This design was run with a modified .lib file in place of the original IHP SG13G2 PDK's. Gate delays, capacitances and power were changed (see the excerpt below), so these are not the results of the original IHP SG13G2. The PDK's .lef, .gds and wire RC files are unchanged.

--- src/rtl/adder_mac_pkg.sv ---
// rtl/adder_mac_pkg.sv - shared opcodes, mode constants and width helper for adder_mac_pipe
//
// Purpose : Opcode encodings used by stage 1 and stage 2, signed/unsigned mode
//           constants and the elaboration-time result-width rule.
// Ports   : none (package).

package adder_mac_pkg;

  // Internal 4-bit opcode: external codes 0-7 map directly, anything above
  // 7 (only possible when OP_WIDTH > 3) is folded onto OP_NOP.
  localparam logic [3:0] OP_ADD = 4'd0;
  localparam logic [3:0] OP_SUB = 4'd1;
  localparam logic [3:0] OP_MUL = 4'd2;
  localparam logic [3:0] OP_MAC = 4'd3;
  localparam logic [3:0] OP_ACC = 4'd4;
  localparam logic [3:0] OP_CLR = 4'd5;
  localparam logic [3:0] OP_AND = 4'd6;
  localparam logic [3:0] OP_XOR = 4'd7;
  localparam logic [3:0] OP_NOP = 4'd8;

  localparam logic MODE_UNSIGNED = 1'b0;
  localparam logic MODE_SIGNED   = 1'b1;

  // A full product plus one guard bit must fit in the result width so that
  // ADD/MUL can never overflow.
  function automatic bit width_ok(input int width, input int res_width);
    return res_width >= (2 * width + 1);
  endfunction

endpackage

--- src/rtl/adder_mac_pipe_stage1.sv ---
// rtl/adder_mac_pipe_stage1.sv - operand extension and arithmetic, registered first pipe stage
//
// Purpose : Extends a/b to RES_WIDTH (sign or zero per mode), computes the
//           non-accumulating result and the addend for MAC/ACC, and registers
//           them together with the decoded opcode and mode.
// Macro   : ADDER_MAC_SAT_EN - unsigned SUB with borrow clamps result to 0.
// Ports   : clk, rst        - clock, synchronous active-high reset
//           load            - stage may capture new operands this cycle
//           in_valid        - operands valid
//           a, b, op, mode  - operand set
//           s1_valid        - stage holds an operation
//           s1_op, s1_mode  - decoded opcode and mode
//           s1_res          - result for ADD/SUB/MUL/AND/XOR (0 otherwise)
//           s1_addend       - value to add to acc for MAC/ACC
//           s1_flag         - unsigned SUB borrow

module adder_mac_pipe_stage1
  import adder_mac_pkg::*;
#(
  parameter int WIDTH     = 8,
  parameter int OP_WIDTH  = 3,
  parameter int RES_WIDTH = 20
) (
  input  logic                 clk,
  input  logic                 rst,
  input  logic                 load,
  input  logic                 in_valid,
  input  logic [WIDTH-1:0]     a,
  input  logic [WIDTH-1:0]     b,
  input  logic [OP_WIDTH-1:0]  op,
  input  logic                 mode,
  output logic                 s1_valid,
  output logic [3:0]           s1_op,
  output logic                 s1_mode,
  output logic [RES_WIDTH-1:0] s1_res,
  output logic [RES_WIDTH-1:0] s1_addend,
  output logic                 s1_flag
);

  localparam int EXT = RES_WIDTH - WIDTH;

  logic [RES_WIDTH-1:0] a_ext;
  logic [RES_WIDTH-1:0] b_ext;
  logic [3:0]           op_int;
  logic [RES_WIDTH-1:0] res_d;
  logic [RES_WIDTH-1:0] addend_d;
  logic                 flag_d;

  always_comb begin
    a_ext    = (mode == MODE_SIGNED) ? {{EXT{a[WIDTH-1]}}, a} : {{EXT{1'b0}}, a};
    b_ext    = (mode == MODE_SIGNED) ? {{EXT{b[WIDTH-1]}}, b} : {{EXT{1'b0}}, b};
    op_int   = ((op >> 3) == '0) ? {1'b0, op[2:0]} : OP_NOP;
    res_d    = '0;
    addend_d = '0;
    flag_d   = 1'b0;
    case (op_int)
      OP_ADD: res_d = a_ext + b_ext;
      OP_SUB: begin
        res_d = a_ext - b_ext;
        if ((mode == MODE_UNSIGNED) && (a < b)) begin
          flag_d = 1'b1;
`ifdef ADDER_MAC_SAT_EN
          res_d  = '0;
`endif
        end
      end
      // Truncating the product of the extended operands gives the correct
      // two's-complement product in both modes.
      OP_MUL: res_d    = a_ext * b_ext;
      OP_MAC: addend_d = a_ext * b_ext;
      OP_ACC: addend_d = a_ext + b_ext;
      OP_AND: res_d    = RES_WIDTH'(a & b);
      OP_XOR: res_d    = RES_WIDTH'(a ^ b);
      default: ;
    endcase
  end

  always_ff @(posedge clk) begin
    if (rst) begin
      s1_valid  <= 1'b0;
      s1_op     <= OP_NOP;
      s1_mode   <= MODE_UNSIGNED;
      s1_res    <= '0;
      s1_addend <= '0;
      s1_flag   <= 1'b0;
    end else if (load) begin
      s1_valid  <= in_valid;
      s1_op     <= op_int;
      s1_mode   <= mode;
      s1_res    <= res_d;
      s1_addend <= addend_d;
      s1_flag   <= flag_d;
    end
  end

endmodule

--- src/rtl/adder_mac_pipe.sv ---
// rtl/adder_mac_pipe.sv - two-stage pipelined ALU with accumulator and valid/ready handshake
//
// Purpose : Stage 1 (sub-module) extends operands and does the arithmetic;
//           stage 2 combines with the accumulator and registers result/flag.
//           The whole pipe stalls as a unit when the sink back-pressures.
// Macro   : ADDER_MAC_SAT_EN - MAC/ACC overflow saturates acc and result,
//           unsigned SUB borrow clamps to 0. Undefined: wrap-around.
// Ports   : clk, rst             - clock, synchronous active-high reset
//           a, b, op, mode       - operand set (mode 1 = signed)
//           in_valid / in_ready  - input handshake
//           result, flag         - output data and overflow/borrow flag
//           out_valid / out_ready- output handshake

module adder_mac_pipe
  import adder_mac_pkg::*;
#(
  parameter int WIDTH     = 8,
  parameter int OP_WIDTH  = 3,
  parameter int RES_WIDTH = 20
) (
  input  logic                 clk,
  input  logic                 rst,
  input  logic [WIDTH-1:0]     a,
  input  logic [WIDTH-1:0]     b,
  input  logic [OP_WIDTH-1:0]  op,
  input  logic                 mode,
  input  logic                 in_valid,
  output logic                 in_ready,
  output logic [RES_WIDTH-1:0] result,
  output logic                 flag,
  output logic                 out_valid,
  input  logic                 out_ready
);

  if (!width_ok(WIDTH, RES_WIDTH)) begin : g_bad_width
    $error("adder_mac_pipe: RES_WIDTH must be >= 2*WIDTH+1");
  end

  localparam int MSB = RES_WIDTH - 1;

  logic                 advance;
  logic                 s1_valid;
  logic [3:0]           s1_op;
  logic                 s1_mode;
  logic [RES_WIDTH-1:0] s1_res;
  logic [RES_WIDTH-1:0] s1_addend;
  logic                 s1_flag;

  logic [RES_WIDTH-1:0] acc;
  logic [RES_WIDTH:0]   sum_full;
  logic [RES_WIDTH-1:0] acc_sum;
  logic [RES_WIDTH-1:0] acc_new;
  logic                 acc_ovf;
  logic [RES_WIDTH-1:0] res_d;
  logic                 flag_d;
  logic [RES_WIDTH-1:0] acc_d;
  logic                 acc_we;

  // Output register frees up whenever it is empty or being drained; stage 1
  // can additionally fill while empty even if stage 2 is stuck.
  assign advance  = !out_valid || out_ready;
  assign in_ready = !s1_valid || advance;

  adder_mac_pipe_stage1 #(
    .WIDTH     (WIDTH),
    .OP_WIDTH  (OP_WIDTH),
    .RES_WIDTH (RES_WIDTH)
  ) u_stage1 (
    .clk       (clk),
    .rst       (rst),
    .load      (in_ready),
    .in_valid  (in_valid),
    .a         (a),
    .b         (b),
    .op        (op),
    .mode      (mode),
    .s1_valid  (s1_valid),
    .s1_op     (s1_op),
    .s1_mode   (s1_mode),
    .s1_res    (s1_res),
    .s1_addend (s1_addend),
    .s1_flag   (s1_flag)
  );

`ifdef ADDER_MAC_SAT_EN
  localparam logic [RES_WIDTH-1:0] SMAX = {1'b0, {(RES_WIDTH-1){1'b1}}};
  localparam logic [RES_WIDTH-1:0] SMIN = {1'b1, {(RES_WIDTH-1){1'b0}}};
`endif

  always_comb begin
    sum_full = {1'b0, acc} + {1'b0, s1_addend};
    acc_sum  = sum_full[RES_WIDTH-1:0];
    // Signed: operands agree in sign but the sum does not. Unsigned: carry out.
    acc_ovf  = (s1_mode == MODE_SIGNED)
             ? ((acc[MSB] == s1_addend[MSB]) && (acc_sum[MSB] != acc[MSB]))
             : sum_full[RES_WIDTH];
`ifdef ADDER_MAC_SAT_EN
    // Signed overflow direction follows the (shared) operand sign; unsigned
    // accumulate only ever overflows upward.
    if (acc_ovf)
      acc_new = (s1_mode == MODE_SIGNED) ? (acc[MSB] ? SMIN : SMAX) : '1;
    else
      acc_new = acc_sum;
`else
    acc_new = acc_sum;
`endif
    res_d  = s1_res;
    flag_d = s1_flag;
    acc_d  = acc;
    acc_we = 1'b0;
    case (s1_op)
      OP_MAC, OP_ACC: begin
        acc_d  = acc_new;
        res_d  = acc_new;
        flag_d = acc_ovf;
        acc_we = 1'b1;
      end
      OP_CLR: begin
        acc_d  = '0;
        res_d  = acc;
        flag_d = 1'b0;
        acc_we = 1'b1;
      end
      default: ;
    endcase
  end

  always_ff @(posedge clk) begin
    if (rst) begin
      out_valid <= 1'b0;
      result    <= '0;
      flag      <= 1'b0;
      acc       <= '0;
    end else if (advance) begin
      out_valid <= s1_valid;
      if (s1_valid) begin
        result <= res_d;
        flag   <= flag_d;
        if (acc_we)
          acc <= acc_d;
      end
    end
  end

endmodule

--- config.mk ---
export PLATFORM = ihp-sg13g2
export DESIGN_NAME = adder_mac_pipe
export DESIGN_NICKNAME = d
export VERILOG_FILES = /design/src/rtl/adder_mac_pkg.sv /design/src/rtl/adder_mac_pipe_stage1.sv /design/src/rtl/adder_mac_pipe.sv
export SDC_FILE = /design/constraint.sdc
export NUM_CORES = 1
export LEC_CHECK = 0
export BUFFER_PORTS_ARGS = -buffer_cell sg13g2_buf_4
export CAP_MARGIN = 40
export CELL_PAD_IN_SITES_DETAIL_PLACEMENT = 2
export CELL_PAD_IN_SITES_GLOBAL_PLACEMENT = 2
export CORE_ASPECT_RATIO = 2
export CORE_MARGIN = 30
export CORE_UTILIZATION = 35
export DETAILED_ROUTE_END_ITERATION = 8
export LIB_FILES = /design/modified/sg13g2_stdcell_typ_1p20V_25C.lib
export PLACE_DENSITY = 0.77
export RECOVER_POWER = 50
export SLEW_MARGIN = 15
export SYNTH_ARGS = -nofsm -noshare
export SYNTH_HDL_FRONTEND = slang
export SYNTH_HIERARCHICAL = 1
export SYNTH_SLANG_ARGS = --single-unit
--- constraint.sdc ---
create_clock -name clk -period 4.57 [get_ports clk]
set_clock_uncertainty 0.15 [all_clocks]
set_input_delay 0.2285 -clock clk [delete_from_list [all_inputs] [get_ports clk]]
set_output_delay 0.2285 -clock clk [all_outputs]
set_load 0.1 [all_outputs]
--- ihp-sg13g2_excerpts/config.mk ---
# From ihp-sg13g2/config.mk (excerpt)
# A value set with ?= is a default, which the design's own settings replace.
export DONT_USE_CELLS += \
sg13g2_lgcp_1 \
sg13g2_sighold \
sg13g2_slgcp_1 \
sg13g2_dfrbp_2
export IO_PLACER_V ?= Metal2
export IO_PLACER_H ?= Metal3
export CORE_MARGIN ?= 17.5
export PLACE_DENSITY ?= 0.65
export MIN_ROUTING_LAYER    ?= Metal2
export MAX_ROUTING_LAYER    ?= Metal5
--- ihp-sg13g2_excerpts/tech.lef ---
# From ihp-sg13g2/lef/sg13g2_tech.lef (excerpt)
LAYER Metal1
  TYPE ROUTING ;
  DIRECTION HORIZONTAL ;
  PITCH 0.42 ;
  WIDTH 0.16 ;
END Metal1
LAYER Metal2
  TYPE ROUTING ;
  DIRECTION VERTICAL ;
  PITCH 0.48 ;
  WIDTH 0.20 ;
END Metal2
LAYER Metal3
  TYPE ROUTING ;
  DIRECTION HORIZONTAL ;
  PITCH 0.42 ;
  WIDTH 0.20 ;
END Metal3
LAYER Metal4
  TYPE ROUTING ;
  DIRECTION VERTICAL ;
  PITCH 0.48 ;
  WIDTH 0.20 ;
END Metal4
LAYER Metal5
  TYPE ROUTING ;
  DIRECTION HORIZONTAL ;
  PITCH 0.42 ;
  WIDTH 0.20 ;
END Metal5
# From ihp-sg13g2/lef/sg13g2_stdcell.lef (excerpt)
SITE CoreSite
  CLASS CORE ;
  SIZE 0.48 BY 3.78 ;
END CoreSite
--- ihp-sg13g2_excerpts/setRC.tcl ---
# From ihp-sg13g2/setRC.tcl (excerpt)
# kohm/um and pF/um, for estimates until the routed wires are extracted.
set_layer_rc -layer Metal2 -resistance 2.53519E-03 -capacitance 1.69121E-04
set_layer_rc -layer Metal3 -resistance 1.54329E-03 -capacitance 1.82832E-04
set_layer_rc -layer Metal4 -resistance 6.31424E-04 -capacitance 1.66454E-04
set_layer_rc -layer Metal5 -resistance 6.84051E-04 -capacitance 8.57431E-05
set_wire_rc -signal -resistance 2.07259E-03 -capacitance 1.73072E-04
set_wire_rc -clock -resistance 2.48603E-03 -capacitance 1.44812E-04
--- ihp-sg13g2_excerpts/modified/cells.lib ---
/* modified .lib (not the original values) */
/* Excerpt of the modified library that the flow read. It holds, for a selection of cell families,
   the type with the most instances after synthesis of the first run. Some cells of the worst setup
   path after synthesis of the first run are included. Some of that path's arcs have their delay
   table, with only the index points near the path's slews and loads. Where several tables fit an
   arc's edges, the slowest sets its delay; tables that set no delay on this path are left out. The
   other tables are samples, cut to their first index points. Other cells, attributes and tables are
   omitted. */
/* /design/modified/sg13g2_stdcell_typ_1p20V_25C.lib (modified) */
library (sg13g2_stdcell_typ_1p20V_25C) {
  delay_model : table_lookup;
  capacitive_load_unit (1,pf);
  leakage_power_unit : "1pW";
  time_unit : "1ns";
  voltage_unit : "1V";
  input_threshold_pct_fall : 50;
  input_threshold_pct_rise : 50;
  nom_voltage : 1.2;
  output_threshold_pct_fall : 50;
  output_threshold_pct_rise : 50;
  slew_lower_threshold_pct_fall : 20;
  slew_lower_threshold_pct_rise : 20;
  slew_upper_threshold_pct_fall : 80;
  slew_upper_threshold_pct_rise : 80;
  power_lut_template (POWER_7x7ds1) {
    variable_1 : input_transition_time;
    variable_2 : total_output_net_capacitance;
  }
  lu_table_template (TIMING_DELAY_7x7ds1) {
    variable_1 : input_net_transition;
    variable_2 : total_output_net_capacitance;
  }
  power_lut_template (passive_POWER_7x1ds1) {
    variable_1 : input_transition_time;
  }
  cell (sg13g2_a21oi_1) {
    area : 9.072;
    cell_leakage_power : 54.949;
    pin (Y) {
      direction : "output";
      function : "!((A1*A2)+B1)";
    }
    pin (A1) {
      direction : "input";
      capacitance : 0.00268239;
      rise_capacitance : 0.00265747;
      fall_capacitance : 0.00270731;
    }
    pin (A2) {
      direction : "input";
      capacitance : 0.00271405;
      rise_capacitance : 0.00275528;
      fall_capacitance : 0.00267281;
    }
    pin (B1) {
      direction : "input";
      capacitance : 0.00256168;
      rise_capacitance : 0.00262443;
      fall_capacitance : 0.00249893;
    }
  }
  cell (sg13g2_a221oi_1) {
    area : 14.5152;
    pin (Y) {
      direction : "output";
      function : "!((A1*A2)+(B1*B2)+C1)";
      timing () {
        related_pin : "A2";
        timing_sense : negative_unate;
        timing_type : combinational;
        when : "(A1 * B1 * !B2 * !C1)";
        cell_rise (TIMING_DELAY_7x7ds1) {
          index_1 ("0.0186, 0.0966");
          index_2 ("0.001, 0.0234, 0.039");
          values ( \
            "0.111504, 0.299182, 0.428178", \
            "0.139955, 0.328815, 0.458006" \
          );
        }
      }
    }
    pin (A1) {
      direction : "input";
      capacitance : 0.00264023;
      rise_capacitance : 0.00261771;
      fall_capacitance : 0.00266275;
    }
    pin (A2) {
      direction : "input";
      capacitance : 0.0026722;
      rise_capacitance : 0.00271518;
      fall_capacitance : 0.00262923;
    }
    pin (B1) {
      direction : "input";
      capacitance : 0.00260283;
      rise_capacitance : 0.00259543;
      fall_capacitance : 0.00261024;
    }
    pin (B2) {
      direction : "input";
      capacitance : 0.00268833;
      rise_capacitance : 0.00274587;
      fall_capacitance : 0.00263079;
    }
    pin (C1) {
      direction : "input";
      capacitance : 0.00254175;
      rise_capacitance : 0.0026107;
      fall_capacitance : 0.0024728;
    }
  }
  cell (sg13g2_and2_1) {
    area : 9.072;
    cell_leakage_power : 50.9157;
    pin (X) {
      direction : "output";
      function : "(A*B)";
      timing () {
        related_pin : "A";
        timing_sense : positive_unate;
        timing_type : combinational;
        cell_rise (TIMING_DELAY_7x7ds1) {
          index_1 ("0.0186, 0.0966, 0.174");
          index_2 ("0.001, 0.0234, 0.039");
          values ( \
            "0.0729272, 0.14859, 0.196664", \
            "0.108336, 0.18507, 0.233059", \
            "0.131572, 0.209215, 0.257453" \
          );
        }
      }
    }
    pin (A) {
      direction : "input";
      capacitance : 0.0020849;
      rise_capacitance : 0.00208638;
      fall_capacitance : 0.00208341;
    }
    pin (B) {
      direction : "input";
      capacitance : 0.00207962;
      rise_capacitance : 0.00212339;
      fall_capacitance : 0.00203585;
    }
  }
  cell (sg13g2_buf_1) {
    area : 7.2576;
    cell_leakage_power : 63.9839;
    pin (X) {
      direction : "output";
      function : "A";
    }
    pin (A) {
      direction : "input";
      capacitance : 0.00167491;
      rise_capacitance : 0.00169662;
      fall_capacitance : 0.0016532;
    }
  }
  cell (sg13g2_buf_8) {
    area : 23.5872;
    pin (X) {
      direction : "output";
      function : "A";
      timing () {
        related_pin : "A";
        timing_sense : positive_unate;
        timing_type : combinational;
        cell_rise (TIMING_DELAY_7x7ds1) {
          index_1 ("0.0186, 0.0966");
          index_2 ("0.001, 0.1872");
          values ( \
            "0.0703967, 0.162176", \
            "0.118035, 0.211296" \
          );
        }
      }
    }
    pin (A) {
      direction : "input";
      capacitance : 0.00633868;
      rise_capacitance : 0.00644455;
      fall_capacitance : 0.00623281;
    }
  }
  cell (sg13g2_dfrbpq_1) {
    area : 48.9888;
    cell_leakage_power : 219.522;
    pin (Q) {
      direction : "output";
      function : "IQ";
      timing () {
        related_pin : "CLK";
        timing_sense : non_unate;
        timing_type : rising_edge;
        cell_rise (TIMING_DELAY_7x7ds1) {
          index_1 ("0.0186, 0.0966");
          index_2 ("0.001, 0.0234");
          values ( \
            "0.153186, 0.217125", \
            "0.190005, 0.254508" \
          );
        }
      }
    }
    pin (CLK) {
      direction : "input";
      capacitance : 0.00196647;
      rise_capacitance : 0.00210824;
      fall_capacitance : 0.00180108;
      internal_power () {
        rise_power (passive_POWER_7x1ds1) {
          index_1 ("0.0186, 0.0966");
          values ( \
            "0.00905838, 0.00874161" \
          );
        }
      }
    }
    pin (D) {
      direction : "input";
      capacitance : 0.00100793;
      rise_capacitance : 0.00100077;
      fall_capacitance : 0.0010151;
    }
    pin (RESET_B) {
      direction : "input";
      capacitance : 0.00361153;
      rise_capacitance : 0.00361858;
      fall_capacitance : 0.00360565;
    }
    ff (IQ,IQN) {
      clear : "RESET_B'";
      clocked_on : "CLK";
      next_state : "D";
    }
  }
  cell (sg13g2_inv_1) {
    area : 5.4432;
    cell_leakage_power : 27.0914;
    pin (Y) {
      direction : "output";
      function : "!(A)";
      timing () {
        related_pin : "A";
        timing_sense : negative_unate;
        timing_type : combinational;
        cell_rise (TIMING_DELAY_7x7ds1) {
          index_1 ("0.0186, 0.0966");
          index_2 ("0.001, 0.0234, 0.039");
          values ( \
            "0.0351656, 0.145174, 0.219114", \
            "0.0681151, 0.217818, 0.294705" \
          );
        }
      }
    }
    pin (A) {
      direction : "input";
      capacitance : 0.00243733;
      rise_capacitance : 0.00248132;
      fall_capacitance : 0.00239335;
    }
  }
  cell (sg13g2_mux2_1) {
    area : 18.144;
    cell_leakage_power : 83.7553;
    pin (X) {
      direction : "output";
      function : "(!S*A0)+(S*A1)";
    }
    pin (A0) {
      direction : "input";
      capacitance : 0.00247469;
      rise_capacitance : 0.00251248;
      fall_capacitance : 0.00243689;
    }
    pin (A1) {
      direction : "input";
      capacitance : 0.0025673;
      rise_capacitance : 0.00260494;
      fall_capacitance : 0.00252966;
    }
    pin (S) {
      direction : "input";
      capacitance : 0.00449478;
      rise_capacitance : 0.00453597;
      fall_capacitance : 0.00445359;
    }
  }
  cell (sg13g2_mux2_2) {
    area : 19.9584;
    pin (X) {
      direction : "output";
      function : "(!S*A0)+(S*A1)";
      timing () {
        related_pin : "S";
        timing_sense : negative_unate;
        timing_type : combinational;
        when : "(A0 * !A1)";
        cell_fall (TIMING_DELAY_7x7ds1) {
          index_1 ("0.0966, 0.174, 0.3294, 0.6408");
          index_2 ("0.001, 0.0468");
          values ( \
            "0.264844, 0.372863", \
            "0.294035, 0.401788", \
            "0.336014, 0.443707", \
            "0.397286, 0.504777" \
          );
        }
      }
    }
    pin (A0) {
      direction : "input";
      capacitance : 0.00246715;
      rise_capacitance : 0.00250228;
      fall_capacitance : 0.00243201;
    }
    pin (A1) {
      direction : "input";
      capacitance : 0.00255899;
      rise_capacitance : 0.00259424;
      fall_capacitance : 0.00252374;
    }
    pin (S) {
      direction : "input";
      capacitance : 0.00448754;
      rise_capacitance : 0.00452885;
      fall_capacitance : 0.00444622;
    }
  }
  cell (sg13g2_nand2_1) {
    area : 7.2576;
    cell_leakage_power : 29.2484;
    pin (Y) {
      direction : "output";
      function : "!(A*B)";
    }
    pin (A) {
      direction : "input";
      capacitance : 0.00227988;
      rise_capacitance : 0.00231284;
      fall_capacitance : 0.00224693;
    }
    pin (B) {
      direction : "input";
      capacitance : 0.00235271;
      rise_capacitance : 0.00244586;
      fall_capacitance : 0.00225956;
    }
  }
  cell (sg13g2_nand4_1) {
    area : 10.8864;
    pin (Y) {
      direction : "output";
      function : "!(A*B*C*D)";
      timing () {
        related_pin : "C";
        timing_sense : negative_unate;
        timing_type : combinational;
        cell_rise (TIMING_DELAY_7x7ds1) {
          index_1 ("0.0186, 0.0966, 0.174");
          index_2 ("0.001, 0.0234, 0.039");
          values ( \
            "0.0437757, 0.128214, 0.185301", \
            "0.0847439, 0.185486, 0.243729", \
            "0.108481, 0.232353, 0.296107" \
          );
        }
      }
    }
    pin (A) {
      direction : "input";
      capacitance : 0.00226811;
      rise_capacitance : 0.00229295;
      fall_capacitance : 0.00224327;
    }
    pin (B) {
      direction : "input";
      capacitance : 0.00237817;
      rise_capacitance : 0.00245451;
      fall_capacitance : 0.00230182;
    }
    pin (C) {
      direction : "input";
      capacitance : 0.00239297;
      rise_capacitance : 0.00247935;
      fall_capacitance : 0.00230658;
    }
    pin (D) {
      direction : "input";
      capacitance : 0.00236948;
      rise_capacitance : 0.0024658;
      fall_capacitance : 0.00227316;
    }
  }
  cell (sg13g2_nor2_1) {
    area : 7.2576;
    cell_leakage_power : 59.7049;
    pin (Y) {
      direction : "output";
      function : "!(A+B)";
    }
    pin (A) {
      direction : "input";
      capacitance : 0.0022501;
      rise_capacitance : 0.00222901;
      fall_capacitance : 0.00227119;
    }
    pin (B) {
      direction : "input";
      capacitance : 0.0021601;
      rise_capacitance : 0.00221465;
      fall_capacitance : 0.00210555;
    }
  }
  cell (sg13g2_nor4_1) {
    area : 10.8864;
    pin (Y) {
      direction : "output";
      function : "!(A+B+C+D)";
      timing () {
        related_pin : "C";
        timing_sense : negative_unate;
        timing_type : combinational;
        cell_rise (TIMING_DELAY_7x7ds1) {
          index_1 ("0.0186, 0.0966");
          index_2 ("0.001, 0.0234");
          values ( \
            "0.149376, 0.557758", \
            "0.185996, 0.597292" \
          );
        }
      }
    }
    pin (A) {
      direction : "input";
      capacitance : 0.00221019;
      rise_capacitance : 0.00218478;
      fall_capacitance : 0.00223561;
    }
    pin (B) {
      direction : "input";
      capacitance : 0.00222222;
      rise_capacitance : 0.00221546;
      fall_capacitance : 0.00222897;
    }
    pin (C) {
      direction : "input";
      capacitance : 0.00219952;
      rise_capacitance : 0.00220977;
      fall_capacitance : 0.00218928;
    }
    pin (D) {
      direction : "input";
      capacitance : 0.00209612;
      rise_capacitance : 0.0021641;
      fall_capacitance : 0.00202814;
    }
  }
  cell (sg13g2_o21ai_1) {
    area : 9.072;
    cell_leakage_power : 46.8568;
    pin (Y) {
      direction : "output";
      function : "!((A1+A2)*B1)";
      timing () {
        related_pin : "A1";
        timing_sense : negative_unate;
        timing_type : combinational;
        cell_rise (TIMING_DELAY_7x7ds1) {
          index_1 ("0.0186, 0.0966, 0.174");
          index_2 ("0.001, 0.0234");
          values ( \
            "0.0641678, 0.214682", \
            "0.0915344, 0.245791", \
            "0.109329, 0.272414" \
          );
        }
      }
      internal_power () {
        related_pin : "B1";
        rise_power (POWER_7x7ds1) {
          index_1 ("0.0186, 0.0966, 0.174");
          index_2 ("0.001, 0.0234, 0.039");
          values ( \
            "0.00186423, 0.00242956, 0.00242117", \
            "0.00169541, 0.00216974, 0.00221264", \
            "0.00185863, 0.00201051, 0.0021606" \
          );
        }
      }
    }
    pin (A1) {
      direction : "input";
      capacitance : 0.00256238;
      rise_capacitance : 0.00263278;
      fall_capacitance : 0.00249198;
    }
    pin (A2) {
      direction : "input";
      capacitance : 0.00253886;
      rise_capacitance : 0.00268093;
      fall_capacitance : 0.00239678;
    }
    pin (B1) {
      direction : "input";
      capacitance : 0.00243932;
      rise_capacitance : 0.00250771;
      fall_capacitance : 0.00237093;
    }
  }
  cell (sg13g2_or2_1) {
    area : 9.072;
    cell_leakage_power : 63.1923;
    pin (X) {
      direction : "output";
      function : "(A+B)";
    }
    pin (A) {
      direction : "input";
      capacitance : 0.00204906;
      rise_capacitance : 0.00204122;
      fall_capacitance : 0.0020569;
    }
    pin (B) {
      direction : "input";
      capacitance : 0.00190661;
      rise_capacitance : 0.00194964;
      fall_capacitance : 0.00186357;
    }
  }
  cell (sg13g2_or3_1) {
    area : 12.7008;
    pin (X) {
      direction : "output";
      function : "(A+B+C)";
      timing () {
        related_pin : "B";
        timing_sense : positive_unate;
        timing_type : combinational;
        cell_rise (TIMING_DELAY_7x7ds1) {
          index_1 ("0.0186, 0.0966, 0.174");
          index_2 ("0.001, 0.0234, 0.039");
          values ( \
            "0.0712312, 0.147951, 0.197989", \
            "0.115972, 0.193408, 0.243479", \
            "0.145505, 0.224413, 0.274436" \
          );
        }
      }
    }
    pin (A) {
      direction : "input";
      capacitance : 0.00215321;
      rise_capacitance : 0.00216199;
      fall_capacitance : 0.00214444;
    }
    pin (B) {
      direction : "input";
      capacitance : 0.00209793;
      rise_capacitance : 0.00212844;
      fall_capacitance : 0.00206743;
    }
    pin (C) {
      direction : "input";
      capacitance : 0.00199456;
      rise_capacitance : 0.00207449;
      fall_capacitance : 0.00191463;
    }
  }
  cell (sg13g2_tiehi) {
    area : 7.2576;
    cell_leakage_power : 23.8071;
    pin (L_HI) {
      direction : "output";
      function : "1";
    }
  }
  cell (sg13g2_xnor2_1) {
    area : 14.5152;
    cell_leakage_power : 136.337;
    pin (Y) {
      direction : "output";
      function : "!(A^B)";
      internal_power () {
        related_pin : "B";
        rise_power (POWER_7x7ds1) {
          index_1 ("0.0186, 0.0966");
          index_2 ("0.001, 0.0234");
          values ( \
            "0.00787511, 0.00784238", \
            "0.0075413, 0.00769737" \
          );
        }
      }
    }
    pin (A) {
      direction : "input";
      capacitance : 0.00466609;
      rise_capacitance : 0.00469363;
      fall_capacitance : 0.00463854;
    }
    pin (B) {
      direction : "input";
      capacitance : 0.0042233;
      rise_capacitance : 0.00424098;
      fall_capacitance : 0.00420562;
    }
  }
  cell (sg13g2_xor2_1) {
    area : 14.5152;
    pin (X) {
      direction : "output";
      function : "(A^B)";
      timing () {
        related_pin : "A";
        timing_sense : positive_unate;
        timing_type : combinational;
        when : "!B";
        cell_rise (TIMING_DELAY_7x7ds1) {
          index_1 ("0.174, 0.3294");
          index_2 ("0.001, 0.0234");
          values ( \
            "0.176368, 0.351261", \
            "0.224841, 0.398773" \
          );
        }
      }
    }
    pin (A) {
      direction : "input";
      capacitance : 0.00476857;
      rise_capacitance : 0.00482533;
      fall_capacitance : 0.00471181;
    }
    pin (B) {
      direction : "input";
      capacitance : 0.00426256;
      rise_capacitance : 0.00432992;
      fall_capacitance : 0.00419519;
    }
  }
}
The following results are with the modified .lib, not the original.
# After elaboration in Yosys (flattened, before gate mapping)
# Index checks and enable logic that the tools add are counted.
# totals
elab_cells	52
output_inout_bits	23
in_bits	24
register_bits	89
# classes
n_eq_ne	11
reduce_logical	12
n_mul	1
add_sub_neg	3
mux	11
magnitude_cmp	1
n_bitwise	3
# op_table
op	count
$pmux W20 S2	3
$pmux W20 S5	1
$mux W20	2
$add A20 B20 Y21	1
$add A20 B20 Y20	1
$mul A20 B20 Y20	1
$sub A20 B20 Y20	1
$eq A3 B3 Y1 const B	3
$and A8 B8 Y8	1
$eq A4 B3 Y1 const B	2
$lt A8 B8 Y1	1
$xor A8 B8 Y8	1
$eq A3 B2 Y1 const B	2
$eq A4 B2 Y1 const B	1
$logic_not A4 Y1	1
$mux W1	4
$reduce_and A4 Y1	1
$eq A3 B1 Y1 const B	1
$reduce_or A3 Y1	1
$logic_and A1 B1 Y1	2
$logic_not A1 Y1	2
$logic_or A1 B1 Y1	2
$pmux W1 S2	1
$reduce_and A2 Y1	1
5 further kinds	5

# Depth between registers and ports, before layout
# Gate-level depths: netlist of the first run.
# depth
depth_word	5
depth_mapped	28
mapped_depth_nobuf	21

# Modules after synthesis
# Netlist of the first run, hierarchy kept.
# by_module_without_submodules
mod	instances	cells_each	seq_area_each_um2	area_each_um2
adder_mac_pipe_stage1	1	1388	2008.5	15822.4
adder_mac_pipe	1	453	2057.5	6238.8

# Worst setup path before layout of the first run
# OpenSTA, ideal clock, no wires.
# synth_timing
path_type	input to register
from	input b[2]
to	register u_stage1.s1_addend[14]
path_buffers	4
t_arrival_ns	3.934
required_time_ns	4.298
stages	25
slack_ns	0.365
setup_ns	0.122
path_cell_list	buf_8 buf_8 a22oi_1 o21ai_1 xor2_1 nand3_1 a221oi_1 buf_2 or3_1 buf_2 a221oi_1 nor4_2 xor2_1 mux2_2 nor4_1 nor4_2 nand4_1 nand4_1 nand2_2 nand2b_2 a221oi_1 nor2b_2 xnor2_1 a21oi_1 nor2_2
# synth_via
elab_chain_len	3
word_cells_on_any_way	4
cone_classes	add/sub: 1; mul: 1; mux: 2
# synth_rtl
element	line_no	source
from (decl)	adder_mac_pipe.sv:24	input logic [WIDTH-1:0] b,
$mux W20 (*)	adder_mac_pipe_stage1.sv:51	b_ext = (mode == MODE_SIGNED) ? {{EXT{b[WIDTH-1]}}, b} : {{EXT{1'b0}}, b};
$mul A20 B20 Y20 / $add A20 B20 Y20 (equally long branches)	adder_mac_pipe_stage1.sv:70, adder_mac_pipe_stage1.sv:71	
$pmux W20 S2 (*)	adder_mac_pipe_stage1.sv:56	case (op_int)
to (signal assigned)	adder_mac_pipe_stage1.sv:91	s1_addend <= addend_d;
to (decl)	adder_mac_pipe_stage1.sv:36	output logic [RES_WIDTH-1:0] s1_addend,
# Mark *: on every way between the ends. The rest lies on a longest branch, timed or not.
# A chain may end at the register's enable or synchronous reset.

# Worst setup path in the final report of the first run
# layout_timing
from	input b[4]
to	register u_stage1.s1_addend[14]
# Same word-level chain as after synthesis.

# Use of the excerpt's cells after synthesis of the first run
# synth_cells_by_type
cell	count	total_area_um2
nand2_1	211	1531.4
o21ai_1	204	1850.7
nor2_1	201	1458.8
xnor2_1	175	2540.2
a21oi_1	150	1360.8
buf_1	110	798.3
dfrbpq_1	83	4066.1
xor2_1	74	1074.1
a221oi_1	58	841.9
inv_1	55	299.4
and2_1	40	362.9
buf_8	29	684.0
nand4_1	27	293.9
mux2_1	25	453.6
or2_1	19	172.4
nor4_1	7	76.2
or3_1	6	76.2
tiehi	2	14.5
mux2_2	1	20.0
other types (23)	364	4085.9
all cells	1841	22061.2

# Slew, load and delay along the worst setup path after synthesis of the first run
# OpenSTA, ideal clock, no wires.
# synth_path_start
path_type	input to register
input_arrival_ns	0.2285
# synth_path_arcs
cell	arc	edge_in_out	input_transition_ns	fanout	load_cap_pF	arc_delay_ns
buf_8	A->X	rise->rise	0.0000	4	0.0137	0.0653
buf_8	A->X	rise->rise	0.0246	10	0.0306	0.0887
a22oi_1	B1->Y	rise->fall	0.0364	1	0.0025	0.0485
o21ai_1	A1->Y	fall->rise	0.0421	2	0.0070	0.1131
xor2_1	B->X	rise->rise	0.1064	4	0.0121	0.2292
nand3_1	C->Y	rise->fall	0.1735	1	0.0026	0.1450
a221oi_1	A2->Y	fall->rise	0.0797	1	0.0020	0.1420
buf_2	A->X	rise->rise	0.0909	6	0.0144	0.1405
or3_1	B->X	rise->rise	0.0548	1	0.0020	0.0953
buf_2	A->X	rise->rise	0.0316	4	0.0097	0.0953
a221oi_1	B2->Y	rise->fall	0.0407	1	0.0043	0.0684
nor4_2	A->Y	fall->rise	0.0761	2	0.0069	0.2532
xor2_1	A->X	rise->rise	0.1866	5	0.0211	0.3368
mux2_2	S->X	rise->fall	0.2751	3	0.0085	0.3391
nor4_1	C->Y	fall->rise	0.0623	1	0.0042	0.2290
nor4_2	D->Y	rise->fall	0.2081	4	0.0090	0.1246
nand4_1	C->Y	fall->rise	0.0881	1	0.0025	0.0868
nand4_1	C->Y	rise->fall	0.0595	4	0.0120	0.2368
nand2_2	A->Y	fall->rise	0.2200	3	0.0135	0.1126
nand2b_2	B->Y	rise->fall	0.0940	1	0.0026	0.0683
a221oi_1	B2->Y	fall->rise	0.0464	2	0.0075	0.1653
nor2b_2	B_N->Y	rise->rise	0.1533	1	0.0042	0.2214
xnor2_1	B->Y	rise->rise	0.0701	2	0.0055	0.1360
a21oi_1	A2->Y	rise->fall	0.1170	1	0.0043	0.0877
nor2_2	A->Y	fall->rise	0.0531	1	0.0010	0.0761
# synth_capture
t_arrival_ns	3.9335
required_time_ns	4.2984
slack_ns	0.3649

The following results are with the modified .lib, not the original.
==> results of run 1 <==
## power groups by stage
| stage | Sequential [mW] | Combinational (mW) | Clock, mW |
|---|---|---|---|
| 6_report | 0.891 | 1.73 | 0.966 |
| 5_1_grt | 0.897 | 1.92 | 1.01 |
| 4_1_cts | 0.893 | 1.66 | 0.983 |
| 3_5_place_dp | 0.900 | 1.65 | 0 |
| 3_3_place_gp | 0.898 | 1.57 | 0 |
| 2_1_floorplan | 0.928 | 1.15 | 0 |
## registers in the layout (all words and copies together) (netlist names)
name                count
acc                    20
flag                    1
out_valid               1
result                 20
u_stage1/s1_addend     17
u_stage1/s1_flag        1
u_stage1/s1_mode        1
u_stage1/s1_op          4
u_stage1/s1_res        17
u_stage1/s1_valid       1
## layout make-up
class / instances / area, µm² / share of cell area, %
Multi-Input combinational cell: 1508 / 15500 / 63.7
Sequential cell: 83 / 4070 / 16.7
Inverter: 60 / 347 / 1.42
Tie cell: 83 / 602 / 2.47
Clock buffer: 30 / 889 / 3.65
Timing Repair Buffer: 362 / 2930 / 12.0
## per-stage QoR
| step | power [mW] | instances |
|---|---|---|
| global placement | 2.47 | 2051 |
| global route | 3.83 | 2126 |
| detailed placement | 2.55 | 2051 |
| CTS | 3.54 | 2084 |
| finish | 3.59 | 2126 |
| floorplan | 2.08 | 1922 |
## layer usage
metal / vias to the layer above / part of all wire, %
Metal5: - / 0.075
Metal4: 3 / 7.3
Metal3: 420 / 31
Metal2: 6469 / 62
Metal1: 6823 / -
## worst max path at each step
stage | start | to | slack, ns | depth (start not counted)
final | b[4] | u_stage1/s1_addend[14] | -0.009 | 25
after CTS | a[3] | u_stage1/s1_addend[14] | 0.04 | 25
after global routing | b[4] | u_stage1/s1_res[14] | -0.29 | 25
after floorplan | b[2] | u_stage1/s1_addend[14] | 0.36 | 25
after detailed placement | b[7] | u_stage1/s1_addend[14] | -0.29 | 23
after global placement | a[3] | u_stage1/s1_addend[14] | 0.01 | 25
## cells by family after synthesis
group | after synthesis
buffers and inverters | 248
DFF | 83
muxes | 26
other | 2
and+or+nand+nor | 726
AOI/OAI and AO/OA | 507
xor gates and xnor gates | 249
## cell usage after synthesis, types with 3 or more instances
library cell and count:
a221oi_1 58, buf_2 24, nor4_1 7, nand2_1 211
and3_1 8, buf_8 29, nor2b_1 14, a22oi_1 51
or4_1 4, nor2_1 201, dfrbpq_1 83, o21ai_1 204
buf_1 110, nand2_2 8, or2_1 19, inv_1 55
nand3_1 61, a21o_1 38, nor3_2 3, mux2_1 25
a21oi_1 150, nor2_2 15, or3_1 6, nor3_1 40
and4_1 5, xnor2_1 175, nand3b_1 8, buf_16 4
nand2b_1 38, inv_2 3, nor2b_2 3, buf_4 21
nand4_1 27, and2_1 40, xor2_1 74, a21oi_2 6
nor4_2 6
## worst max-delay path, cell delays in order
cell and delay (ns):
buf_4 0.11, buf_2 0.13, a22oi_1 0.08, o21ai_1 0.15, xor2_1 0.27, buf_1 0.17
a21oi_2 0.05, nor4_2 0.29, or3_1 0.20, a221oi_1 0.09, nor4_2 0.28, xor2_1 0.27
mux2_2 0.32, buf_1 0.11, nor4_2 0.22, nor4_2 0.15, nand4_1 0.12, nand4_1 0.27
nand2_2 0.13, nor2b_2 0.08, a221oi_1 0.20, nor2b_2 0.25, xnor2_1 0.17, a21oi_1 0.10
nor2_2 0.11
## what timing repair did
action / 4_1_cts / 5_1_grt
setup buffers: 0 / 43
hold buffers: 3 / 0
setup endpoints to repair: 1 / 10
pin swaps: 0 / 45
resized for setup: 2 / 38
hold endpoints to repair: 3 / 0
==> metrics.txt, run 1 <==
outcome=finished with violations; failing checks=max-fanout violations, negative setup slack; critical-path maximum fanout=6; Metal4 Use GR=0.792%; Final Max Tran Viols=0; Starting Density=35.4%; Cell Area, Synth=22,100 µm²; CTS tree=built; Fill cells=4,608; post-synthesis simple-gate area fraction=between 20% and 30%; worst reg2reg startpoint=acc[9]; share of cells above drive strength 1=roughly 7.6%; FP Rows=93; total CTS buffers=17; total track usage=8.27%; Logic pwr share=approximately half; top cell type by total area after synthesis=dfrbpq_1; Setup WS post-layout=-0.00878 ns; DRT Metal2 WL=38.8 mm; number of global-route vias before repair=13,400; Period Utilization, post-route=100%; CP Launch Type=input port; Hold Path Origin=op[1]; Root Buffer=buf_16; most common cell after layout, fill and taps aside=buf_1; Synth area leaders=dfrbpq_1 (18%), xnor2_1 (12%), o21ai_1 (8.4%); power per cell area=147 nW/µm²; CP arrival=4.56 ns; multiplexer share of the synthesized area=2.15%; Metal3 wire length=19.2 mm; die area=98,600 µm²; Main synth FF type=dfrbpq_1; Worst Hold End=u_stage1/s1_op[1]; Die H=415 µm; Yosys top cell area share=about 18%; depth of the CTS H-tree=4; RSZ-0062 raised after global routing=yes; sw frac=33.0%; MaxCap Viol Count=0; Setup TNS=-0.00878 ns; crit end category=flip-flop; Yosys cell types=42; max-fanout violation count=1; Antenna diodes=0; switching power=1.18 mW; Pre-antenna DRT Iters=4; Int Pwr=between 2 and 2.5 mW; Post-DRT Antenna Nets=0; CP Class=in2reg; flop2flop setup slack=about 1.9 ns; Metal2 usage=approximately 25%; Compound-Gate Fraction of Synth Area=around a quarter; DRT iter0 DRCs=~870; routing usage on Metal3=8.84%; R2R depth=11; Tmin final=roughly 4.6 ns; post-DP HPWL=52.9 mm; Leak=1020 nW; DRC Markers=0; post-layout util=between 30% and 40%; Flop pwr share=24.8%; fin area=24,400 µm²; largest family of logic cells by synthesized area=simple AND/OR/NAND/NOR gates; # setup viols final=1; Final Hold Fails=0; clk buf depth=2; worst hold stages=3; Clk network pwr share=between 20% and 30%; Reg-to-Reg End=result[18]; Cell Area, Placed=23,100 µm²; clock-pin slew on the worst setup and hold paths=0.03 ns; first-pass GRT wire length=94.6 mm; routability cong.=0.488; Mapped Avg Cell Area=approximately 12 µm²; Die Width=238 µm; fin nets=2,139; Hold WC Path Type=in2reg; register area share after synthesis=18.4%; I/O Pins=47; VDD IR max=0.00408 V; clock tree sinks=83; vias per cell=6.45; tightest hold margin=0.0572 ns; P&R area growth vs syn=10.4%; vias=13,700; global route total overflow=0; IO buf count=46; largest net degree at the start of global routing=17; initial antenna violation count=0; WL/cell=29.5 µm; Clock Latency Late Sink=about 0.26 ns; synthesis warning total=4; Critical Path RT=4.55 ns; # Taps=0; xor and xnor area share after synthesis=~16%; Slew @ Worst Pin=~0.67 ns; drt total wl=62.7 mm; Max Fclk=0.218 GHz; Metal4 WL post-DR=4.58 mm; most frequent cells in the layout=buf_1 (294), o21ai_1 (204), nand2_1 (204); #FFs+latches synth=83; worst slack at placement=-0.288 ns; Synth Instances=about 1,800; Core Area=62,300 µm²; Worst slew margin=about 73%; Top Usage Layer GRT=Metal2
Note: power is estimated with default switching activity, not from simulation.
==> run 2: changes to the inputs <==
--- a/config.mk
+++ b/config.mk
@@ -19,5 +19,4 @@
 export SLEW_MARGIN = 15
 export SYNTH_ARGS = -nofsm -noshare
 export SYNTH_HDL_FRONTEND = slang
-export SYNTH_HIERARCHICAL = 1
 export SYNTH_SLANG_ARGS = --single-unit
The following results are with the modified .lib, not the original.
==> metrics.txt, run 2 <==
total CTS buffers=17; max-fanout violation count=1; Flop pwr share=25.4%; WL/cell=29.2 µm; post-DP HPWL=48.8 mm; I/O Pins=47; slowest cell delay on critical path=0.28 ns; CP Class=in2reg; vias=13,100; CTS tree=built; critical-path maximum fanout=8; power per cell area=147 nW/µm²; top cell type by total area after synthesis=dfrbpq_1; multiplexer share of the synthesized area=2.05%; Starting Density=between 30% and 40%; fin nets=just over 2,000; number of global-route vias before repair=about 14,000; crit path to=u_stage1.s1_addend[18]; Critical Path RT=around 4.5 ns; Reg-to-Reg End=result[19]; most frequent cells in the layout=buf_1 (244), o21ai_1 (215), nor2_1 (199); vias per cell=6.36; outcome=finished with violations; synth cell count leaders=o21ai_1 (215), nor2_1 (200), buf_1 (187), nand2_1 (182), xnor2_1 (182); Max Fclk=0.231 GHz; Root Buffer=buf_16; critical path cell sequence=buf_4, buf_1, buf_1, buf_1, nand4_1, o21ai_1, and2_1, a221oi_1, xnor2_1, xnor2_1, xnor2_1, xnor2_1, xor2_1, o21ai_1, a221oi_1, nor3_2, nor4_2, nor4_2, buf_2, o21ai_1, nand3_1, nand3_1, a221oi_1; # setup viols final=0; drt total wl=60.3 mm; Yosys cell types=37; # Taps=0; Antenna diodes=0; sw frac=approximately 33%; DRT iter0 DRCs=about 660; CP Launch Type=input port; largest registers=acc: 20 flops, result: 20 flops; Int Pwr=2.35 mW; Critical Path Most Common Cell=xnor2_1; Cell Area, Placed=22,800 µm²; share of cells above drive strength 1=4.70%; P&R area growth vs syn=2.82%; post-synthesis simple-gate area fraction=26.2%; IO buf count=46; Setup WS post-layout=0.232 ns; Clock Latency Late Sink=0.26 ns; largest net degree at the start of global routing=17; fin area=23,900 µm²; first-pass GRT wire length=94.1 mm; xor and xnor area share after synthesis=15.5%; worst reg2reg startpoint=u_stage1.s1_addend[1]; Yosys top cell area share=17.5%; depth of the CTS H-tree=4; slowest library cell on the worst path=nor4_2; die area=103,000 µm²; Compound-Gate Fraction of Synth Area=around a quarter; switching power=1.16 mW; Post-DRT Antenna Nets=0; clock tree sinks=83; synthesis warning total=1; largest family of logic cells by synthesized area=simple AND/OR/NAND/NOR gates; most common cell in the synthesized netlist=o21ai_1; FP Rows=96; Die Width=242 µm; failing checks=max-fanout violations; Slew @ Worst Pin=0.763 ns; Worst slew margin=69.6%; register area share after synthesis=17.5%; VDD IR max=between 0.003 and 0.004 V; total track usage=7.70%; Synth Instances=1,942; global route total overflow=0; #FFs+latches synth=between 80 and 90; Final Max Tran Viols=0; Pre-antenna DRT Iters=4; Main synth FF type=dfrbpq_1; Tmin final=around 4.3 ns; CP arrival=4.30 ns; Clk network pwr share=27.9%; Mapped Avg Cell Area=between 10 and 15 µm²; crit end category=flip-flop; Logic pwr share=46.7%; Cell Area, Synth=23,200 µm²; initial antenna violation count=0; routability cong.=about 0.48; post-layout util=36.2%; flop2flop setup slack=about 1.1 ns; Die H=roughly 420 µm; clk buf depth=2; Synth area leaders=dfrbpq_1 (18%), xnor2_1 (11%), o21ai_1 (8.4%); Core Area=between 60,000 and 70,000 µm²; MaxCap Viol Count=0; Final Hold Fails=0; worst setup path start=a[1]; clock-pin slew on the worst setup and hold paths=0.03 ns; Hold WC Path Type=in2reg; Period Utilization, post-route=94.9%; most common cell after layout, fill and taps aside=buf_1; R2R depth=18; worst slack at placement=0.00269 ns; DRC Markers=0; Leak=1120 nW; tightest hold margin=0.0586 ns
## run 2: cell count changes after synthesis, moves of 12 or more
cell	delta
buf_1	+77
nand2_1	-29
nor2b_1	+22
nand3_1	-18
a21o_1	+14
nor2_2	-13
a22oi_1	+12
## run 2: cell families after synthesis
logic type                count (synthesis)
DFF                                      83
AOI/OAI and AO/OA                       542
buffers and inverters                   333
xor gates and xnor gates                248
other                                     1
muxes                                    26
and+or+nand+nor                         709
## run 2: cell type report
| cell class | instances | area [µm²] |
|---|---|---|
| multi-input combinational | 1525 | 15700 |
| sequential | 83 | 4070 |
| inverter | 57 | 316 |
| clock buffer | 30 | 889 |
| fill | 4888 | 42000 |
| tie | 83 | 602 |
| timing repair buffer | 285 | 2270 |
## run 2: how the worst min path moves through the flow
stage	end	cells after the start	slack [ns]	from
after floorplan	u_stage1.s1_flag	2	0.14	u_stage1.s1_flag
after detailed placement	result[12]	2	0.16	result[12]
after global routing	u_stage1.s1_valid	3	0.06	in_valid
after global placement	result[11]	2	0.16	result[11]
after CTS	acc[19]	2	0.01	rst
final	u_stage1.s1_valid	3	0.06	in_valid
## run 2: power by group through the flow
stage | registers (mW) | clock network [mW] | logic (mW)
6_report | 0.894 | 0.979 | 1.64
4_1_cts | 0.895 | 0.990 | 1.52
2_1_floorplan | 0.924 | 0 | 1.23
3_3_place_gp | 0.901 | 0 | 1.47
5_1_grt | 0.898 | 1.02 | 1.83
3_5_place_dp | 0.902 | 0 | 1.50
## run 2: metal layers
layer	wire (µm)	track usage (%)	vias up
Metal3	25300	11.7	179
Metal2	33800	19.9	6190
Metal5	28	0	-
Metal4	1140	0.0296	2
Metal1	-	-	6746
## run 2: what timing repair did
| item | CTS | global route |
|---|---|---|
| hold buffers | 0 | 0 |
| endpoints found under the setup margin | 0 | 11 |
| setup buffers | 0 | 45 |
| resized for setup | 0 | 6 |
## run 2: critical path: cells and delay by family
kind                   cells  cell delay [ns]
AO/OA/AOI/OAI              6             0.89
AND/OR/NAND/NOR            7             1.26
buffers and inverters      5             0.84
XOR/XNOR                   5             1.09
## run 2: stage by stage
stage,power (mW),setup TNS (ns),cells
floorplan,2.16,0,2024
global placement,2.38,0,1988
detailed placement,2.41,0,1988
CTS,3.41,0,2018
global route,3.75,-0.269,2063
finish,3.51,0,2063
==> run 3: changes to the inputs <==
--- a/config.mk
+++ b/config.mk
@@ -12,6 +12,7 @@
 export CORE_ASPECT_RATIO = 2
 export CORE_MARGIN = 30
 export CORE_UTILIZATION = 35
+export CTS_CLUSTER_SIZE = 6
 export DETAILED_ROUTE_END_ITERATION = 8
 export LIB_FILES = /design/modified/sg13g2_stdcell_typ_1p20V_25C.lib
 export PLACE_DENSITY = 0.77
==> constraint.sdc (replaced) <==
create_clock -name clk -period 4.2 [get_ports clk]
set_clock_uncertainty 0.15 [all_clocks]
set_input_delay 0.21 -clock clk [delete_from_list [all_inputs] [get_ports clk]]
set_output_delay 0.21 -clock clk [all_outputs]
set_load 0.1 [all_outputs]
The following results are with the modified .lib, not the original.
==> metrics.txt, run 3 (synthesis results as in run 2) <==
outcome=finished with violations; failing checks=max-fanout violations; Hold Path Origin=in_valid; IO buf count=46; # Taps=0; largest registers=acc: 20 flops, result: 20 flops; Period Utilization, post-route=98.1%; post-DP HPWL=slightly above 50 mm; VDD IR max=0.00275 V; worst reg2reg startpoint=u_stage1.s1_addend[0]; DRT iter0 DRCs=slightly above 600; vias=13,800; depth of the CTS H-tree=4; Cell Area, Placed=23,600 µm²; I/O Pins=between 40 and 50; largest net degree at the start of global routing=17; DRC Markers=0; Critical Path RT=4.18 ns; routability cong.=0.485; die area=just over 100,000 µm²; MaxCap Viol Count=0; fin nets=2,218; storage element area=4070 µm²; Final Non-Filler Cells=2,205; slowest cell delay on critical path=0.27 ns; first-pass GRT wire length=96.3 mm; Die Width=~240 µm; # placed instances=2,104; vias per cell=6.26; Slew @ Worst Pin=between 0.7 and 0.8 ns; most common cell after layout, fill and taps aside=buf_1; post-layout util=approximately two fifths; critical path cell sequence=buf_4, buf_2, buf_4, nand4_1, o21ai_1, xor2_1, xor2_1, xnor2_1, buf_2, xor2_1, xnor2_1, xnor2_1, buf_1, a21oi_1, a22oi_1, nor3_2, nor4_2, nor4_2, buf_2, buf_1, a221oi_1, o21ai_1, nand3_1, a21oi_1; slowest library cell on the worst path=xor2_1; fin area=25,000 µm²; Hold WC Path Type=in2reg; total track usage=7.88%; share of cells above drive strength 1=under 10%; Clock Latency Late Sink=roughly 0.25 ns; number of global-route vias before repair=14,200; Root Buffer=buf_16; Core Area=65,800 µm²; power per cell area=160 nW/µm²; Starting Density=35.2%; initial antenna violation count=0; P&R area growth vs syn=7.87%; Pre-antenna DRT Iters=5; CP arrival=4.10 ns; Fill cells=4,864; CP Class=in2reg; Power Total=4.01 mW; worst setup path start=a[1]; Max Fclk=around 0.24 GHz; Post-DRT Antenna Nets=0; most frequent cells in the layout=buf_1 (356), o21ai_1 (215), nor2_1 (198); global route total overflow=0; FP Rows=96; WL/cell=28.8 µm; max-fanout violation count=1; clock-pin slew on the worst setup and hold paths=around 0.030 ns; critical-path maximum fanout=8; Tmin final=approximately 4.1 ns; CTS tree=built; Antenna diodes=0; Die H=424 µm; crit end category=flip-flop; Worst slew margin=between 60% and 70%; CP Launch Type=input port; # setup viols final=0; drt total wl=around 64 mm; clk buf depth=2; clock tree sinks=between 80 and 90; Multi-input gate area=15,800 µm²; Leak=1100 nW; Final Max Tran Viols=0; total CTS buffers=17; CTS hold repair buffers=0; Final Hold Fails=0
## run 3: cell types whose count changed in the layout (fill, tap and decap cells not counted), moves of 2 or more
cell     previous run  this run
nor3_1             49        47
nor2b_2             2         4
a21oi_2             0         3
buf_4              23        26
nor3_2              4         6
a21oi_1           153       150
buf_2              31        57
inv_2               3         5
nor2b_1            35        33
inv_1              54        52
buf_1             244       356
## run 3: stage by stage
step,hold WS [ns],worst slack (ns),setup TNS [ns]
floorplan,0.141,0.447,0
global placement,0.157,-0.0274,-0.105
detailed placement,0.161,-0.129,-0.740
CTS,0.00845,0.0981,0
global route,0.0268,-0.310,-2.18
finish,0.0190,0.0797,0
## run 3: final cells by class
cell class                      instances  share of cell area, %
Clock buffer                           30                   3.55
Inverter                               57                   1.28
Multi-Input combinational cell       1525                   63.0
Sequential cell                        83                   16.2
Tie cell                               83                   2.41
Timing Repair Buffer                  427                   13.5
## run 3: per-layer routing
metal | wire length, µm | track usage (%) | up-vias
Metal2 | 35900 | 20.7 | 6497
Metal3 | 25700 | 11.5 | 263
Metal4 | 1840 | 0.258 | 4
Metal1 | - | - | 7040
Metal5 | 43 | 0 | -
## run 3: critical path, delay by kind of cell
| family | cells | cell delay [ns] |
|---|---|---|
| xor+xnor | 6 | 1.38 |
| compound gates | 6 | 0.53 |
| simple gates | 5 | 0.93 |
| buf+inv | 7 | 1.04 |
## run 3: path summary, 6_finish.rpt
check	end	slack (ns)	cells past startpoint
worst min-delay path	u_stage1.s1_valid	0.02	3
worst min register to register	result[12]	0.17	2
worst max-delay path	u_stage1.s1_addend[15]	0.08	24
worst max register to register	result[19]	0.68	18
## run 3: where the power goes
group          internal [mW]  switching (mW)
combinational          0.915            1.06
sequential             0.939          0.0332
clock                  0.839           0.223
total                   2.69            1.31
## run 3: what timing repair did
action	4_1_cts	5_1_grt
setup buffers	0	71
gates resized for setup	0	36
endpoints found under the setup margin	0	20
